File: src/rtl/drum_pkg.sv
// drum_pkg: shared FSM state encoding and helper functions for the DRUM approximate divider.
// Latency: n/a (types and constant functions only).
// Backpressure: n/a.
//
// Contents:
//   state_t    : IDLE / NORM / DIV / SHIFT / DONE
//   exp_width  : width of the signed exponent difference, $clog2(N)+2
//   lod_idx    : index of the most significant set bit, 0 for an all-zero input
package drum_pkg;

  typedef enum logic [2:0] {
    IDLE  = 3'd0,
    NORM  = 3'd1,
    DIV   = 3'd2,
    SHIFT = 3'd3,
    DONE  = 3'd4
  } state_t;

  function automatic int exp_width(input int n);
    return $clog2(n) + 2;
  endfunction

  function automatic int lod_idx(input logic [63:0] x);
    int idx;
    idx = 0;
    for (int i = 0; i < 64; i++) begin
      if (x[i]) idx = i;
    end
    return idx;
  endfunction

endpackage

File: src/rtl/drum_lod_trunc.sv
// drum_lod_trunc: leading-one detect and K-bit mantissa select for one operand.
// Latency: combinational.
// Backpressure: none (pure function of x).
//
// Ports:
//   x     in  W   operand
//   mant  out K   K bits starting at the leading one (or x[K-1:0] when x is short)
//   shift out SW  number of low bits dropped by the truncation
// Build option: DRUM_DIV_UNBIAS_EN forces the mantissa LSB to 1 whenever bits were dropped.
module drum_lod_trunc
  import drum_pkg::*;
#(
  parameter int K  = 6,
  parameter int W  = 16,
  parameter int SW = $clog2(W) + 1
) (
  input  logic [W-1:0]  x,
  output logic [K-1:0]  mant,
  output logic [SW-1:0] shift
);

  int k;
  int sh;

  always_comb begin
    k     = lod_idx(64'(x));
    sh    = 0;
    mant  = x[K-1:0];
    shift = '0;
    if (k > K - 1) begin
      sh    = k - K + 1;
      mant  = K'(x >> sh);
      shift = SW'(sh);
`ifdef DRUM_DIV_UNBIAS_EN
      // Dropped bits average half an LSB; a forced 1 centres the error.
      mant[0] = 1'b1;
`endif
    end
  end

endmodule

File: src/rtl/drum_approx_div.sv
// drum_approx_div: sequential DRUM-style approximate unsigned divider, r ~= a / b.
// Latency: 2K+2 cycles accept-to-out_valid (14 at K=6); 2 cycles when b==0.
// Backpressure: one op in flight; in_ready only in IDLE, result held until out_ready.
//
// Ports:
//   clk, rst_n          clock (rising edge), asynchronous active-low reset
//   in_valid/in_ready   operand handshake; a (N bits) dividend, b (M bits) divisor
//   out_valid/out_ready result handshake; r (N bits) quotient, dz divide-by-zero flag
// Build option: DRUM_DIV_UNBIAS_EN (see drum_lod_trunc) centres the truncation error.
module drum_approx_div
  import drum_pkg::*;
#(
  parameter int K = 6,
  parameter int N = 16,
  parameter int M = 16
) (
  input  logic         clk,
  input  logic         rst_n,
  input  logic         in_valid,
  output logic         in_ready,
  input  logic [N-1:0] a,
  input  logic [M-1:0] b,
  output logic         out_valid,
  input  logic         out_ready,
  output logic [N-1:0] r,
  output logic         dz
);

  localparam int EW = exp_width(N);
  localparam int PW = $clog2(N) + 1;
  localparam int QW = $clog2(M) + 1;
  localparam int CW = $clog2(2 * K);
  localparam int XW = N + 2 * K;

  state_t state, state_nxt;

  logic [N-1:0]   a_q;
  logic [M-1:0]   b_q;
  logic [K-1:0]   ma, mb, mb_q;
  logic [PW-1:0]  p, p_q;
  logic [QW-1:0]  q, q_q;
  logic [2*K-1:0] quo;       // dividend bits shift out the top, quotient bits shift in
  logic [K-1:0]   rem;       // always < mb, so K bits hold it between iterations
  logic [CW-1:0]  cnt;
  logic [K:0]     trial;     // K+1-bit partial remainder for this iteration
  logic           fits;

  logic signed [EW-1:0] e;
  logic [EW-1:0]        neg;
  logic [XW-1:0]        qe_ext, scaled;
  logic [N-1:0]         r_calc;

  drum_lod_trunc #(.K(K), .W(N), .SW(PW)) u_lod_a (.x(a_q), .mant(ma), .shift(p));
  drum_lod_trunc #(.K(K), .W(M), .SW(QW)) u_lod_b (.x(b_q), .mant(mb), .shift(q));

  assign in_ready = (state == IDLE);

  // Restoring step: subtract only when the divisor fits.
  always_comb begin
    trial = {rem, quo[2*K-1]};
    fits  = (trial >= {1'b0, mb_q});
  end

  // Rescale by e = p - q - K. The extended word leaves room above bit N-1 so
  // any bit that would be lost by a left shift is visible and forces a clamp.
  always_comb begin
    e      = EW'(p_q) - EW'(q_q) - EW'(K);
    neg    = EW'(-e);
    qe_ext = XW'(quo);
    scaled = '0;
    if (!e[EW-1]) begin
      scaled = qe_ext << e[EW-2:0];
    end else if (int'(neg) < 2 * K) begin
      scaled = qe_ext >> neg;
    end
    r_calc = (|scaled[XW-1:N]) ? {N{1'b1}} : scaled[N-1:0];
  end

  always_ff @(posedge clk or negedge rst_n) begin
    if (!rst_n) state <= IDLE;
    else        state <= state_nxt;
  end

  // A zero divisor skips the loop but still passes through SHIFT, where the
  // saturated result is written, giving the 2-cycle latency for that case.
  always_comb begin
    state_nxt = state;
    case (state)
      IDLE:    if (in_valid) state_nxt = NORM;
      NORM:    state_nxt = (b_q == '0) ? SHIFT : DIV;
      DIV:     if (cnt == CW'(2 * K - 1)) state_nxt = SHIFT;
      SHIFT:   state_nxt = DONE;
      DONE:    if (out_ready) state_nxt = IDLE;
      default: state_nxt = IDLE;
    endcase
  end

  always_ff @(posedge clk or negedge rst_n) begin
    if (!rst_n) begin
      a_q       <= '0;
      b_q       <= '0;
      mb_q      <= '0;
      p_q       <= '0;
      q_q       <= '0;
      quo       <= '0;
      rem       <= '0;
      cnt       <= '0;
      r         <= '0;
      dz        <= 1'b0;
      out_valid <= 1'b0;
    end else begin
      case (state)
        IDLE: begin
          if (in_valid) begin
            a_q <= a;
            b_q <= b;
          end
        end
        NORM: begin
          quo  <= {ma, {K{1'b0}}};
          rem  <= '0;
          cnt  <= '0;
          mb_q <= mb;
          p_q  <= p;
          q_q  <= q;
          dz   <= (b_q == '0);
        end
        DIV: begin
          quo <= {quo[2*K-2:0], fits};
          rem <= fits ? K'(trial - {1'b0, mb_q}) : trial[K-1:0];
          cnt <= cnt + CW'(1);
        end
        SHIFT: begin
          r         <= dz ? {N{1'b1}} : r_calc;
          out_valid <= 1'b1;
        end
        DONE: begin
          if (out_ready) begin
            out_valid <= 1'b0;
            dz        <= 1'b0;
          end
        end
        default: ;
      endcase
    end
  end

endmodule
File: config.mk
export PLATFORM = asap7
export DESIGN_NAME = drum_approx_div
export DESIGN_NICKNAME = d
export VERILOG_FILES = /design/src/rtl/drum_pkg.sv /design/src/rtl/drum_lod_trunc.sv /design/src/rtl/drum_approx_div.sv
export SDC_FILE = /design/constraint.sdc
export NUM_CORES = 1
export LEC_CHECK = 0
export ABC_AREA = 1
export BUFFER_PORTS_ARGS = -buffer_cell BUFx2_ASAP7_75t_R
export CORE_ASPECT_RATIO = 1.5
export CORE_MARGIN = 1.2
export CORE_UTILIZATION = 65
export CORNER = TC
export CTS_CLUSTER_DIAMETER = 8
export CTS_CLUSTER_SIZE = 28
export DETAILED_ROUTE_END_ITERATION = 10
export PLACE_DENSITY = 0.87
export SYNTH_ARGS = -nofsm -noshare
export SYNTH_HDL_FRONTEND = slang
export SYNTH_SLANG_ARGS = --single-unit
File: constraint.sdc
# times in ps, capacitances in fF
create_clock -name clk -period 970 [get_ports clk]
set_input_delay 97 -clock clk [delete_from_list [all_inputs] [get_ports clk]]
set_output_delay 97 -clock clk [all_outputs]
set_load 10 [all_outputs]
File: asap7_excerpts/config.mk
# From asap7/config.mk (excerpt)
# The design's config.mk overrides what is set with ?=.
export DONT_USE_CELLS          = *x1p*_ASAP7* *xp*_ASAP7*
export DONT_USE_CELLS          += SDF* ICG*
export MIN_ROUTING_LAYER       ?= M2
export MIN_CLK_ROUTING_LAYER   ?= M4
export MAX_ROUTING_LAYER       ?= M7
File: asap7_excerpts/tech.lef
# From asap7/lef/asap7_tech_1x_201209.lef (excerpt)
LAYER M2
  TYPE ROUTING ;
  DIRECTION HORIZONTAL ;
  WIDTH 0.018 ;
  PITCH 0.045 0.036 ;
END M2
LAYER M3
  TYPE ROUTING ;
  DIRECTION VERTICAL ;
  PITCH 0.036 ;
  WIDTH 0.018 ;
END M3
LAYER M4
  TYPE ROUTING ;
  DIRECTION HORIZONTAL ;
  PITCH 0.048 ;
  WIDTH 0.024 ;
END M4
LAYER M5
  TYPE ROUTING ;
  DIRECTION VERTICAL ;
  PITCH 0.048 ;
  WIDTH 0.024 ;
END M5
LAYER M6
  TYPE ROUTING ;
  DIRECTION HORIZONTAL ;
  PITCH 0.064 ;
  WIDTH 0.032 ;
END M6
LAYER M7
  TYPE ROUTING ;
  DIRECTION VERTICAL ;
  PITCH 0.064 ;
  WIDTH 0.032 ;
  TYPE ROUTING ;
  DIRECTION VERTICAL ;
END M7
# From asap7/lef/asap7sc7p5t_28_R_1x_220121a.lef (excerpt)
SITE asap7sc7p5t
  CLASS CORE ;
  SIZE 0.054 BY 0.270 ;
END asap7sc7p5t
File: asap7_excerpts/setRC.tcl
# From asap7/setRC.tcl (excerpt)
# Resistance in kohm and capacitance in fF, per um of wire. Final timing uses extracted values instead.
set_layer_rc -layer M2 -resistance 4.62311E-02 -capacitance 1.84542E-01
set_layer_rc -layer M3 -resistance 3.63251E-02 -capacitance 1.53955E-01
set_layer_rc -layer M4 -resistance 2.03083E-02 -capacitance 1.89434E-01
set_layer_rc -layer M5 -resistance 1.93005E-02 -capacitance 1.71593E-01
set_layer_rc -layer M6 -resistance 1.18619E-02 -capacitance 1.76146E-01
set_layer_rc -layer M7 -resistance 1.25311E-02 -capacitance 1.47030E-01
set_wire_rc -signal -resistance 3.23151E-02 -capacitance 1.73323E-01
set_wire_rc -clock -resistance 5.13971E-02 -capacitance 1.44549E-01
File: asap7_excerpts/cells.lib
/* Parts of the Liberty data used for synthesis and timing (excerpt, values as in the source).
   Cells: for some kinds of gate, the type with the most instances after synthesis (run 1). Some
   cells of the worst setup path after layout (run 1) are included. Some of that path's arcs have
   their delay table, in full. Of an arc's conditions, only those that set its delay on the path are
   kept. Further tables are examples, with their first few index points only. Units and nominal
   conditions, the same in each file, are given once. Other cells, attributes and tables are
   omitted. */
/* asap7/lib/NLDM/asap7sc7p5t_AO_RVT_TT_nldm_211120.lib.gz */
library (asap7sc7p5t_AO_RVT_TT_nldm_211120) {
  delay_model : table_lookup;
  capacitive_load_unit (1,ff);
  leakage_power_unit : "1pW";
  time_unit : "1ps";
  voltage_unit : "1V";
  input_threshold_pct_fall : 50;
  input_threshold_pct_rise : 50;
  nom_temperature : 25;
  nom_voltage : 0.7;
  output_threshold_pct_fall : 50;
  output_threshold_pct_rise : 50;
  slew_lower_threshold_pct_fall : 10;
  slew_lower_threshold_pct_rise : 10;
  slew_upper_threshold_pct_fall : 90;
  slew_upper_threshold_pct_rise : 90;
  operating_conditions (PVT_0P7V_25C) {
    process : 1;
    temperature : 25;
    voltage : 0.7;
  }
  lu_table_template (delay_template_7x7_x1) {
    variable_1 : input_net_transition;
    variable_2 : total_output_net_capacitance;
  }
  cell (AO21x1_ASAP7_75t_R) {
    area : 0.08748;
    leakage_power () {
      value : 121.333;
    }
    pin (Y) {
      direction : output;
      function : "(A1 * A2) + (B)";
    }
    pin (A1) {
      direction : input;
      capacitance : 0.556025;
      rise_capacitance : 0.556025;
      fall_capacitance : 0.547479;
    }
    pin (A2) {
      direction : input;
      capacitance : 0.57002;
      rise_capacitance : 0.57002;
      fall_capacitance : 0.56961;
    }
    pin (B) {
      direction : input;
      capacitance : 0.570737;
      rise_capacitance : 0.56451;
      fall_capacitance : 0.570737;
    }
  }
  cell (AOI21x1_ASAP7_75t_R) {
    area : 0.11664;
    pin (Y) {
      direction : output;
      function : "(!A1 * !B) + (!A2 * !B)";
      timing () {
        related_pin : "B";
        timing_sense : negative_unate;
        timing_type : combinational;
        when : "(A1 * !A2)";
        cell_fall (delay_template_7x7_x1) {
          index_1 ("5, 10, 20, 40, 80, 160, 320");
          index_2 ("0.36, 0.72, 1.44, 2.88, 5.76, 11.52, 23.04");
          values ( \
            "5.66255, 6.61559, 8.50153, 12.1318, 19.261, 33.4237, 61.4772", \
            "7.20458, 8.33107, 10.2108, 13.9394, 21.1245, 35.29, 63.1798", \
            "9.29622, 10.8268, 13.32, 17.3159, 24.5138, 38.6495, 66.651", \
            "12.1319, 14.1958, 17.6991, 23.159, 31.7754, 45.9512, 73.7929", \
            "15.9794, 18.7919, 23.5678, 31.1132, 42.687, 60.04, 88.3349", \
            "21.3126, 25.0905, 31.4873, 41.7535, 57.5629, 81.4215, 116.768", \
            "28.3117, 33.3363, 41.7719, 55.6859, 77.2908, 110.072, 158.361" \
          );
        }
      }
    }
    pin (A1) {
      direction : input;
      capacitance : 1.11252;
      rise_capacitance : 1.09883;
      fall_capacitance : 1.11252;
    }
    pin (A2) {
      direction : input;
      capacitance : 0.963289;
      rise_capacitance : 0.963289;
      fall_capacitance : 0.962465;
    }
    pin (B) {
      direction : input;
      capacitance : 1.13437;
      rise_capacitance : 1.13437;
      fall_capacitance : 1.1324;
    }
  }
}
/* asap7/lib/NLDM/asap7sc7p5t_INVBUF_RVT_TT_nldm_220122.lib.gz */
library (asap7sc7p5t_INVBUF_RVT_TT_nldm_211120) {
  cell (INVx1_ASAP7_75t_R) {
    area : 0.04374;
    leakage_power () {
      value : 51.1588;
    }
    pin (Y) {
      direction : output;
      function : "!A";
    }
    pin (A) {
      direction : input;
      capacitance : 0.619928;
      rise_capacitance : 0.619928;
      fall_capacitance : 0.619647;
    }
  }
}
/* asap7/lib/NLDM/asap7sc7p5t_SEQ_RVT_TT_nldm_220123.lib */
library (asap7sc7p5t_SEQ_RVT_TT_nldm_220123) {
  power_lut_template (passive_power_template_7x1) {
    variable_1 : input_transition_time;
  }
  cell (DFFASRHQNx1_ASAP7_75t_R) {
    area : 0.37908;
    leakage_power () {
      value : 288.555;
    }
    pin (QN) {
      direction : output;
      function : "IQN";
    }
    pin (CLK) {
      direction : input;
      capacitance : 0.462899;
      rise_capacitance : 0.462899;
      fall_capacitance : 0.461096;
      internal_power () {
        when : "(!D * !RESETN * !SETN * !QN)";
        rise_power (passive_power_template_7x1) {
          index_1 ("5, 10");
          values ( \
            "0.267014, 0.264108" \
          );
        }
      }
    }
    pin (D) {
      direction : input;
      capacitance : 0.561679;
      rise_capacitance : 0.561679;
      fall_capacitance : 0.558755;
    }
    pin (RESETN) {
      direction : input;
      capacitance : 0.73979;
      rise_capacitance : 0.73979;
      fall_capacitance : 0.737324;
    }
    pin (SETN) {
      direction : input;
      capacitance : 1.07945;
      rise_capacitance : 1.07724;
      fall_capacitance : 1.07945;
    }
    ff (IQN,IQNN) {
      clear : "!SETN";
      clocked_on : "CLK";
      next_state : "!D";
      preset : "!RESETN";
    }
  }
}
/* asap7/lib/NLDM/asap7sc7p5t_SIMPLE_RVT_TT_nldm_211120.lib.gz */
library (asap7sc7p5t_SIMPLE_RVT_TT_nldm_211120) {
  lu_table_template (delay_template_7x7_x1) {
    variable_1 : input_net_transition;
    variable_2 : total_output_net_capacitance;
  }
  power_lut_template (power_template_7x7_x1) {
    variable_1 : input_transition_time;
    variable_2 : total_output_net_capacitance;
  }
  cell (AND2x2_ASAP7_75t_R) {
    area : 0.08748;
    pin (Y) {
      direction : output;
      function : "(A * B)";
      timing () {
        related_pin : "B";
        timing_sense : positive_unate;
        timing_type : combinational;
        cell_rise (delay_template_7x7_x1) {
          index_1 ("5, 10, 20, 40, 80, 160, 320");
          index_2 ("1.44, 2.88, 5.76, 11.52, 23.04, 46.08, 92.16");
          values ( \
            "19.3874, 22.9997, 29.2926, 41.028, 63.9819, 109.645, 200.823", \
            "21.042, 24.6474, 30.9179, 42.684, 65.5665, 111.298, 202.421", \
            "24.0901, 27.6689, 33.958, 45.7099, 68.6626, 114.338, 205.529", \
            "29.1856, 32.8519, 39.2134, 50.9233, 73.883, 119.549, 210.757", \
            "35.9253, 39.6315, 46.0417, 57.8838, 80.9535, 126.654, 217.862", \
            "44.7857, 48.6958, 55.1477, 66.9493, 90.0904, 136.087, 227.247", \
            "55.5272, 59.9823, 66.7524, 78.5316, 101.355, 147.208, 238.648" \
          );
        }
      }
    }
    pin (A) {
      direction : input;
      capacitance : 0.483326;
      rise_capacitance : 0.483326;
      fall_capacitance : 0.470103;
    }
    pin (B) {
      direction : input;
      capacitance : 0.526322;
      rise_capacitance : 0.526025;
      fall_capacitance : 0.526322;
    }
  }
  cell (NAND2x1_ASAP7_75t_R) {
    area : 0.08748;
    leakage_power () {
      value : 91.2355;
    }
    pin (Y) {
      direction : output;
      function : "(!A) + (!B)";
      timing () {
        related_pin : "B";
        timing_sense : negative_unate;
        timing_type : combinational;
        cell_fall (delay_template_7x7_x1) {
          index_1 ("5, 10, 20, 40, 80, 160, 320");
          index_2 ("0.72, 1.44, 2.88, 5.76, 11.52, 23.04, 46.08");
          values ( \
            "6.5223, 8.65977, 12.8212, 21.0656, 37.5115, 70.413, 136.198", \
            "8.14373, 10.2745, 14.4145, 22.6994, 39.1016, 72.107, 137.834", \
            "10.2158, 13.1088, 17.7457, 25.9856, 42.3784, 75.3163, 141.036", \
            "12.9037, 16.8992, 23.1671, 32.7547, 49.335, 82.1571, 147.899", \
            "15.9811, 21.3879, 30.0204, 43.0511, 62.8081, 95.4389, 161.352", \
            "19.2702, 26.6206, 38.4652, 56.308, 82.4591, 122.475, 188.335", \
            "21.6028, 31.7518, 47.6553, 72.2157, 108.6, 161.703, 241.635" \
          );
        }
      }
      internal_power () {
        related_pin : "B";
        rise_power (power_template_7x7_x1) {
          index_1 ("5, 10");
          index_2 ("0.72, 1.44");
          values ( \
            "0.193895, 0.201608", \
            "0.186267, 0.19231" \
          );
        }
      }
    }
    pin (A) {
      direction : input;
      capacitance : 0.990183;
      rise_capacitance : 0.990183;
      fall_capacitance : 0.953971;
    }
    pin (B) {
      direction : input;
      capacitance : 0.990331;
      rise_capacitance : 0.988843;
      fall_capacitance : 0.990331;
    }
  }
  cell (NOR2x1_ASAP7_75t_R) {
    area : 0.08748;
    leakage_power () {
      value : 82.0628;
    }
    pin (Y) {
      direction : output;
      function : "(!A * !B)";
    }
    pin (A) {
      direction : input;
      capacitance : 1.00136;
      rise_capacitance : 0.963743;
      fall_capacitance : 1.00136;
    }
    pin (B) {
      direction : input;
      capacitance : 1.01718;
      rise_capacitance : 1.01718;
      fall_capacitance : 1.01471;
    }
  }
}
[Yosys cells after proc, flatten, opt, wreduce, memory -nomap -nowiden]
Index checks and enable logic that the tools add are counted.
Word-level totals
  input bits: 36
  word-level logic and storage cells: 97
  register bits: 91
  output and inout port bits: 19
Cells by class
  add/sub/neg operators: 9
  reductions and logical operators: 10
  shifts and indexed selects: 4
  multiplexer cells: 50
  equality and inequality tests: 8
  order comparisons: 4
Operators by type and width (number)
  adder 32 x 2 -> 32 bit (second input constant): 2
  two-way mux 4 bit: 16
  right shift 16 x 32 -> 6 bit: 2
  two-way mux 28 bit: 2
  two-way mux 3 bit: 11
  two-way mux 16 bit: 2
  left shift 12 x 5 -> 28 bit: 1
  right shift 12 x 6 -> 28 bit: 1
  one-hot mux 12 bit (2 select lines): 1
  two-way mux 6 bit: 3
  logical NOT 16 bit: 1
  one-hot mux 3 bit (5 select lines): 1
  one-hot mux 6 bit (2 select lines): 1
  OR reduction 12 bit: 1
  two-way mux 5 bit: 2
  subtractor 4 x 3 -> 5 bit (second input constant): 2
  > comparator 4 x 3 -> 1 bit (second input constant): 2
  two-way mux 2 bit: 4
  one-hot mux 4 bit (2 select lines): 1
  >= comparator 7 x 6 -> 1 bit: 1
  equality test 3 x 2 -> 1 bit (second input constant): 2
  less-than comparator 6 x 4 -> 1 bit (second input constant): 1
  inequality test 2 bit (second input constant): 3
  negator 6 bit: 1
  13 further kinds: 21

[Depth between registers and ports, before layout]
Gate-level depths: netlist (run 1).
  depth in word-level cells: 20
  mapped depth: 17

[By module]
A second synthesis (run 1) with hierarchy kept.
Second synthesis, totals
  cells, all modules: 1081
  area total of the unflattened synthesis: 126.088 µm²
Modules (own cells, without submodules)
  drum_approx_div: times used 1, seq. area each 34.496 µm², area an instance 94.537 µm², cells an instance 747
  drum_lod_trunc: times used 2, seq. area each 0.000 µm², area an instance 15.776 µm², cells an instance 167

[Worst setup path after synthesis (run 1)]
Ideal clock, no wire load.
  kind: register -> register
  start: reg q_q[0]
  end: reg r[10]
  required time: 941.7 ps
  library setup time: 28.3 ps
  arrival: 457.7 ps
  cell stages (with the launch flop): 14
  setup slack: 484.0 ps
  path buffers: 2
  cell sequence: DFFASRHQNx1 > INVx2 > NAND2x2 > NAND2x1 > FAx1 > INVx1 > BUFx2 > AND3x1 > OR4x1 > OAI21x1 > AOI21x1 > NOR2x2 > BUFx6f > AOI22x1
On the way
  longest elaborated chain between the ends: 9
RTL lines
  from (decl): line drum_approx_div.sv:41  | logic [QW-1:0] q, q_q;
  from (signal assigned): line drum_approx_div.sv:125  | q_q <= q;
  subtractor 5 x 5 -> 6 bit *: line drum_approx_div.sv:67  | e = EW'(p_q) - EW'(q_q) - EW'(K);
  subtractor 6 x 3 -> 6 bit *: line drum_approx_div.sv:67
  negator 6 bit: line drum_approx_div.sv:68  | neg = EW'(-e);
  less-than comparator 6 x 4 -> 1 bit / right shift 12 x 6 -> 28 bit (equally long branches): line drum_approx_div.sv:73, drum_approx_div.sv:74
  two-way mux 28 bit: line drum_approx_div.sv:73  | end else if (int'(neg) < 2 * K) begin
  two-way mux 28 bit *: line drum_approx_div.sv:71  | if (!e[EW-1]) begin
  OR reduction 12 bit: line drum_approx_div.sv:76  | r_calc = (|scaled[XW-1:N]) ? {N{1'b1}} : scaled[N-1:0];
  two-way mux 16 bit *: line drum_approx_div.sv:76
  two-way mux 16 bit *: line drum_approx_div.sv:134  | r <= dz ? {N{1'b1}} : r_calc;
  to (signal assigned): line drum_approx_div.sv:134
  to (decl): line drum_approx_div.sv:25  | output logic [N-1:0] r,
Mark *: on every way between the ends. The rest lies on a longest branch, timed or not.
A chain may end at the register's enable or synchronous reset.

[Final worst setup path (run 1)]
  start: reg q_q[1]
  end: reg r[1]
Same word-level chain as after synthesis.

[The excerpt's cells in the synthesized netlist (run 1)]
Cells by type
  INVx1: number 130, area 5.686 µm²
  NAND2x1: number 116, area 10.148 µm²
  AO21x1: number 113, area 9.885 µm²
  DFFASRHQNx1: number 89, area 33.738 µm²
  NOR2x1: number 81, area 7.086 µm²
  AOI21x1: number 61, area 7.115 µm²
  AND2x2: number 39, area 3.412 µm²
  types not in the excerpt (33): number 282, area 31.609 µm²
  total: number 911, area 108.679 µm²

[Worst setup path after layout (run 1), arc by arc]
Extracted parasitics: loads include the wires, and delays are computed at the effective capacitance, not at the whole load.
Launch
  kind: register -> register
  clock arrival at the launching flip-flop: 65.5 ps
Arc by arc
  DFFASRHQNx1: arc CLK to QN, edge in and out rise to fall, input wire delay 0.0 ps, input slew 27.5 ps, output load 2.84 fF, cell delay 74.1 ps, output arrival 139.6 ps
  XOR2x2: arc A to Y, edge in and out fall to rise, input wire delay 0.2 ps, input slew 38.0 ps, output load 3.96 fF, cell delay 47.8 ps, output arrival 187.6 ps
  NAND2x1: arc B to Y, edge in and out rise to fall, input wire delay 0.4 ps, input slew 24.1 ps, output load 1.65 fF, cell delay 14.6 ps, output arrival 202.5 ps
  FAx1: arc CI to CON, edge in and out fall to rise, input wire delay 0.1 ps, input slew 18.7 ps, output load 1.61 fF, cell delay 29.9 ps, output arrival 232.6 ps
  FAx1: arc CI to SN, edge in and out rise to fall, input wire delay 0.1 ps, input slew 48.0 ps, output load 5.90 fF, cell delay 144.3 ps, output arrival 377.0 ps
  NAND2x1: arc A to Y, edge in and out fall to rise, input wire delay 0.9 ps, input slew 173.4 ps, output load 2.94 fF, cell delay 62.9 ps, output arrival 440.8 ps
  OA21x2: arc A1 to Y, edge in and out rise to rise, input wire delay 0.1 ps, input slew 67.9 ps, output load 1.24 fF, cell delay 36.2 ps, output arrival 477.2 ps
  AOI21x1: arc B to Y, edge in and out rise to fall, input wire delay 0.1 ps, input slew 12.7 ps, output load 2.64 fF, cell delay 14.1 ps, output arrival 491.4 ps
  INVx2: arc A to Y, edge in and out fall to rise, input wire delay 0.3 ps, input slew 31.2 ps, output load 4.92 fF, cell delay 22.5 ps, output arrival 514.2 ps
  AND2x2: arc B to Y, edge in and out rise to rise, input wire delay 0.4 ps, input slew 29.2 ps, output load 2.20 fF, cell delay 28.3 ps, output arrival 542.8 ps
  NAND2x1: arc B to Y, edge in and out rise to fall, input wire delay 0.1 ps, input slew 15.5 ps, output load 1.33 fF, cell delay 11.4 ps, output arrival 554.4 ps
  OAI21x1: arc B to Y, edge in and out fall to rise, input wire delay 0.1 ps, input slew 25.1 ps, output load 2.95 fF, cell delay 17.4 ps, output arrival 571.9 ps
  AND3x1: arc A to Y, edge in and out rise to rise, input wire delay 0.1 ps, input slew 51.1 ps, output load 0.99 fF, cell delay 34.2 ps, output arrival 606.2 ps
  OAI21x1: arc A2 to Y, edge in and out rise to fall, input wire delay 0.0 ps, input slew 16.4 ps, output load 1.00 fF, cell delay 11.3 ps, output arrival 617.5 ps
  AOI21x1: arc A2 to Y, edge in and out fall to rise, input wire delay 0.1 ps, input slew 16.2 ps, output load 0.59 fF, cell delay 12.6 ps, output arrival 630.2 ps
At the end point
  arrival: 630.2 ps
  required time: 1021.1 ps
  setup slack: 390.8 ps

==> flow_summary_export.csv, run 1 <==
group,metric,value,unit
synthesis,postSynthAreaPerCell,0.119,um2
routing,first_pass_iters,4,
synthesis,yosysTopAreaCell,"DFFASRHQNx1",
clock_network,cts_tree,"built",
sta,finalSetupViolations,0,
synthesis,syn-cell-area,109,um2
setup_path,startpoint,"q_q[1]",
clock_network,insertion_delay,68,ps
synthesis,synth_warnings,1,
synthesis,synthFlopType,"DFFASRHQNx1",
clock_network,ctsHoldBuffers,0,
floorplanning,die_w,13.0,um
routing,num_vias,7789,
synthesis,synth-seq-cells,89,
grt,grt_pass1_wl,3.34,mm
grt,m2_usage,19.4,%
sta,slew-limit-headroom,23.7,%
routing,wl,1.98,mm
synthesis,synth_commonest_cells,"130 x INVx1, 116 x NAND2x1, 113 x AO21x1",
floorplanning,fp.dieArea,236,um2
place,port_buffers,54,
routing,drcViolationCount,0,
setup_path,r2r_start,"q_q[1]",
synthesis,ys_types,40,
grt,grt_overflow_total,0,
run_status,status,"complete, no violations",
layout,drive_gt1_share,16.8,%
setup_path,cp.arrival,630,ps
routing,wl_per_cell,1.73,um
clock_network,post-cts-setup-buffers,0,
sta,slew_violations,0,
clock_network,cts_sinks,89,
grt,grt_usage,10.7,%
setup_path,crit_fanout,7,
synthesis,synth_cells,911,
place,place_congestion,0.557,
floorplanning,die_h,18.2,um
place,dp_hpwl,1.65,mm
clock_network,numCtsBuffers,9,
flow_run,drv_cap,0,
place,placement.cell_area,117,um2
layout,fin_area,118,um2
grt,use_m3,27.2,%
sta,clock_skew,6.32,ps
clock_network,htreeDepth,3,
setup_path,cp.required,1021,ps
sta,hold_viol,0,
floorplanning,start_util,66.2,%
setup_path,end_kind,"flop",
routing,vias_per_cell,6.79,
synthesis,ys_top_cells_by_area,"DFFASRHQNx1 31%, NAND2x1 9.3%, AO21x1 9.1%, OAI21x1 6.8%, AOI21x1 6.5%",
grt,top_usage_layer,"M3",
clock_network,root_buffer,"BUFx4",
synthesis,async_reset_ff_share,100,%
clock_network,cts_resized,0,
sta,worst_pin_slew,244,ps
routing,drtIter0Drc,205,
layout,n_antenna_cell,0,
layout,nNetsFinal,1068,
sta,period_share,59.7,%
clock_network,clockBufferDepth,2,
layout,area_growth,8.94,%
floorplanning,core.rowCount,58,
grt,grt_max_degree,71,
sta,grt_setup_unrepaired,"no",
floorplanning,core,164,um2
synthesis,synth_seq_area_share,31.0,%
routing,ant_nets,0,
sta,min_period,579,ps
sta,clock.fmax,1.73,GHz
synthesis,synth.top_cell.area_share,31.0,%
synthesis,synth_most_common_cell,"INVx1",
clock_network,clkSlewWorstSetupHoldPaths,31,ps
setup_path,start_kind,"flop",
sta,tns,0,ps
floorplanning,ios,55,
grt,use_m4,1.87,%
worst_hold_path,hold_class,"in2async",
setup_path,path_class,"reg2reg",
grt,grt_pass1_vias,7487,
## stage by stage
step	worst slack, ps	std cells	hold slack [ps]	util [%]
floorplan	484	999	56.4	-
global placement	404	1131	58.3	71.2
detailed placement	393	1131	58.2	71.2
CTS	396	1147	24.6	72.2
global route	377	1147	23.0	72.2
finish	391	1147	22.8	72.2
## final cells by class
cell class	instances	area [um2]
tap	116	3.38
sequential	89	33.7
timing repair buffer	57	4.21
clock inverter	6	0.510
tie	89	3.89
fill	907	45.7
multi-input combinational	646	65.6
clock buffer	10	1.09
inverter	134	5.96
## registers in the layout, indices dropped and copies added (netlist names)
name and flops:
quo 12, b_q 16, rem 6, dz 1, state 3, cnt 4
a_q 16, out_valid 1, mb_q 6, p_q 4, q_q 4, r 16
## metal layers
metal	share of wire (%)	wire (um)
M7	0	0
M6	0	0
M5	2.4	47
M4	7.2	142
M3	61	1210
M2	29	583
## kinds of logic after synthesis
family | after synthesis | synth area share [%]
AOI/OAI and AO/OA | 314 | 31.4
xor gates and xnor gates | 12 | 1.77
adders and majority gates | 8 | 1.37
buffers and inverters | 175 | 8.56
DFF | 89 | 31.0
other | 1 | 0.0402
and+or+nand+nor | 312 | 25.8
## critical path: stages (launching register included)
cell,delay (ps)
DFFASRHQNx1,74
XOR2x2,48
NAND2x1,15
FAx1,30
FAx1,144
NAND2x1,63
OA21x2,36
AOI21x1,14
INVx2,23
AND2x2,28
NAND2x1,11
OAI21x1,17
AND3x1,34
OAI21x1,11
AOI21x1,13
## cells in the final DEF, fill, tap and decap left out, types with 4 or more instances in the layout
cell,n
FAx1,6
INVx4,6
OR3x1,10
NAND2x1,116
AND3x1,46
AOI221x1,5
OR4x1,4
AOI22x1,16
OA22x2,4
AOI21x1,61
NOR2x1,81
AO21x1,113
XOR2x2,10
OA21x2,28
OAI21x1,63
INVx1,130
NOR3x1,4
DFFASRHQNx1,89
AO32x1,7
AO22x1,11
TIEHIx1,89
BUFx2,53
AND2x2,39
BUFx3,4
BUFx4,9
## path summary, 6_finish.rpt
kind / depth (start not counted) / to / slack [ps]
max reg2reg: 14 / r[1] / 391
min reg2reg: 1 / r[14] / 57
max: 14 / r[1] / 391
max in group asynchronous: 2 / a_q[12] / 807
min: 1 / cnt[3] / 23
min in group clk: 2 / b_q[6] / 47
Power of run 1 is not shown: default switching activity piles up to over one toggle a cycle in this logic, so the estimate is an artifact.
==> inputs of run 2 (changes only) <==
Settings changed: CORE_UTILIZATION 65 to 56, PLACE_DENSITY 0.87 to 0.79.
Clock period 970 ps to 510 ps, I/O delays scaled along.
==> run 2 against run 1 <==
  * Wire length rose by 1.4%
  * Highest routed layer unchanged
  * First-iteration DRC count fell by 36%
  * Setup slack worse by 370 ps
  * Die area grew 13%
  * Global-route usage is 1.4 points lower
  * Final cell count grew 1.5%
==> flow_summary_export.csv, run 2 (synthesis gave the netlist of run 1 again) <==
group,metric,value,unit
flow_run,drv_cap,0,
sta,clock_skew,4.94,ps
routing,vias_per_cell,6.60,
floorplanning,ios,55,
layout,fillerInstances,1096,
sta,clock.fmax,2.03,GHz
sta,grt_setup_unrepaired,"no",
run_status,status,"complete, no violations",
clock_network,clkSlewWorstSetupHoldPaths,25,ps
setup_path,crit_fanout,13,
routing,wl,2.01,mm
clock_network,post-cts-setup-buffers,0,
layout,ff_latch_area,33.7,um2
sta,worst_pin_slew,197,ps
layout,drive_gt1_share,17.5,%
setup_path,path_cells,"INVx2 > NAND2x2 > NAND2x1 > FAx1 > INVx1 > BUFx3 > NOR2x1 > AO21x1 > NAND2x1 > OAI21x1 > AOI21x1 > NOR2x2 > AOI22x1",
setup_path,cpPeakStageDelay,75,ps
layout,multiInputGateArea,65.6,um2
layout,final_common_cell,"INVx1",
sta,tns,0,ps
routing,ant_nets,0,
sta,finalSetupViolations,0,
grt,grt_pass1_wl,3.33,mm
clock_network,cts_sinks,89,
clock_network,cts_tree,"built",
floorplanning,die_w,13.8,um
routing,first_pass_iters,4,
sta,slew_violations,0,
floorplanning,start_util,57.5,%
sta,slew-limit-headroom,38.6,%
layout,layout_common_cells,"130 x INVx1, 116 x NAND2x1, 113 x AO21x1",
clock_network,root_buffer,"BUFx4",
place,port_buffers,54,
sta,hold_viol,0,
routing,wl_m4,112,um
grt,grt_usage,9.27,%
routing,drcViolationCount,0,
sta,min_period,492,ps
floorplanning,core.rowCount,62,
worst_hold_path,hold_class,"in2reg",
clock_network,ctsHoldBuffers,1,
setup_path,cp.required,555,ps
place,dp_hpwl,1.69,mm
clock_network,numCtsBuffers,9,
layout,area_growth,10.0,%
routing,num_vias,7678,
layout,n_antenna_cell,0,
setup_path,timing.critical_path.buf_inv,3,
setup_path,critPathTopFamily,"simple AND/OR/NAND/NOR gates",
floorplanning,core,189,um2
routing,dr_wl_m3,1.20,mm
grt,grt_overflow_total,0,
setup_path,end_kind,"flop",
grt,grt_pass1_vias,7371,
routing,drtIter0Drc,132,
routing,m2_length,650,um
routing,wl_per_cell,1.73,um
setup_path,path_class,"reg2reg",
floorplanning,fp.dieArea,268,um2
clock_network,cts_resized,0,
setup_path,cp.arrival,537,ps
grt,grt_max_degree,48,
clock_network,insertion_delay,66,ps
layout,largestRegisters,"a_q: 16 flops, b_q: 16 flops, r: 16 flops",
setup_path,crit_path_frequent_cell,"NAND2x1",
sta,period_share,96.4,%
clock_network,htreeDepth,3,
layout,nNetsFinal,1081,
setup_path,cp_slowest_cell,"DFFASRHQNx1",
floorplanning,die_h,19.5,um
clock_network,clockBufferDepth,2,
place,place_congestion,0.562,
setup_path,start_kind,"flop",
==> run 2: metrics by stage <==
stage / cell area (um2) / hold slack [ps] / util, % / worst slack (ps) / cells
4_1_cts: 119 / 2.35 / 63.2 / 22.1 / 1162
3_5_place_dp: 118 / 58.6 / 62.4 / 24.0 / 1149
2_1_floorplan: 113 / 29.8 / - / 24.0 / 999
3_3_place_gp: 118 / 58.3 / 62.4 / 33.6 / 1149
6_report: 120 / 6.80 / 63.3 / 18.4 / 1164
5_1_grt: 120 / 2.53 / 63.3 / 0.0156 / 1164
==> run 2: cell type report <==
type                       instances  area share (%)
tap                              124            3.02
inverter                         134            4.99
sequential                        89            28.2
multi-input combinational        646            54.9
clock buffer                      12            1.17
tie                               89            3.26
timing repair buffer              70            4.49
==> run 2: metal layers <==
metal | vias to the layer above | share of wire, % | GRT usage [%]
M2 | 4220 | 32 | 17.0
M6 | 0 | 0 | 0
M7 | - | 0 | 0
M4 | 31 | 5.6 | 1.94
M5 | 0 | 2.1 | 2.32
M3 | 260 | 60 | 22.9
M1 | 3167 | - | -
==> run 2: final timing paths <==
check,cells past startpoint,endpoint,slack (ps),startpoint
worst max-delay path,13,r[10],18,q_q[0]
min in group asynchronous,2,cnt[3],11,rst_n
worst max register to register,13,r[10],18,q_q[0]
worst min-delay path,2,a_q[0],7,a[0]
max in group asynchronous,3,quo[3],397,rst_n
worst min register to register,1,r[15],58,r[15]
Power of run 2 is left out for the same reason.
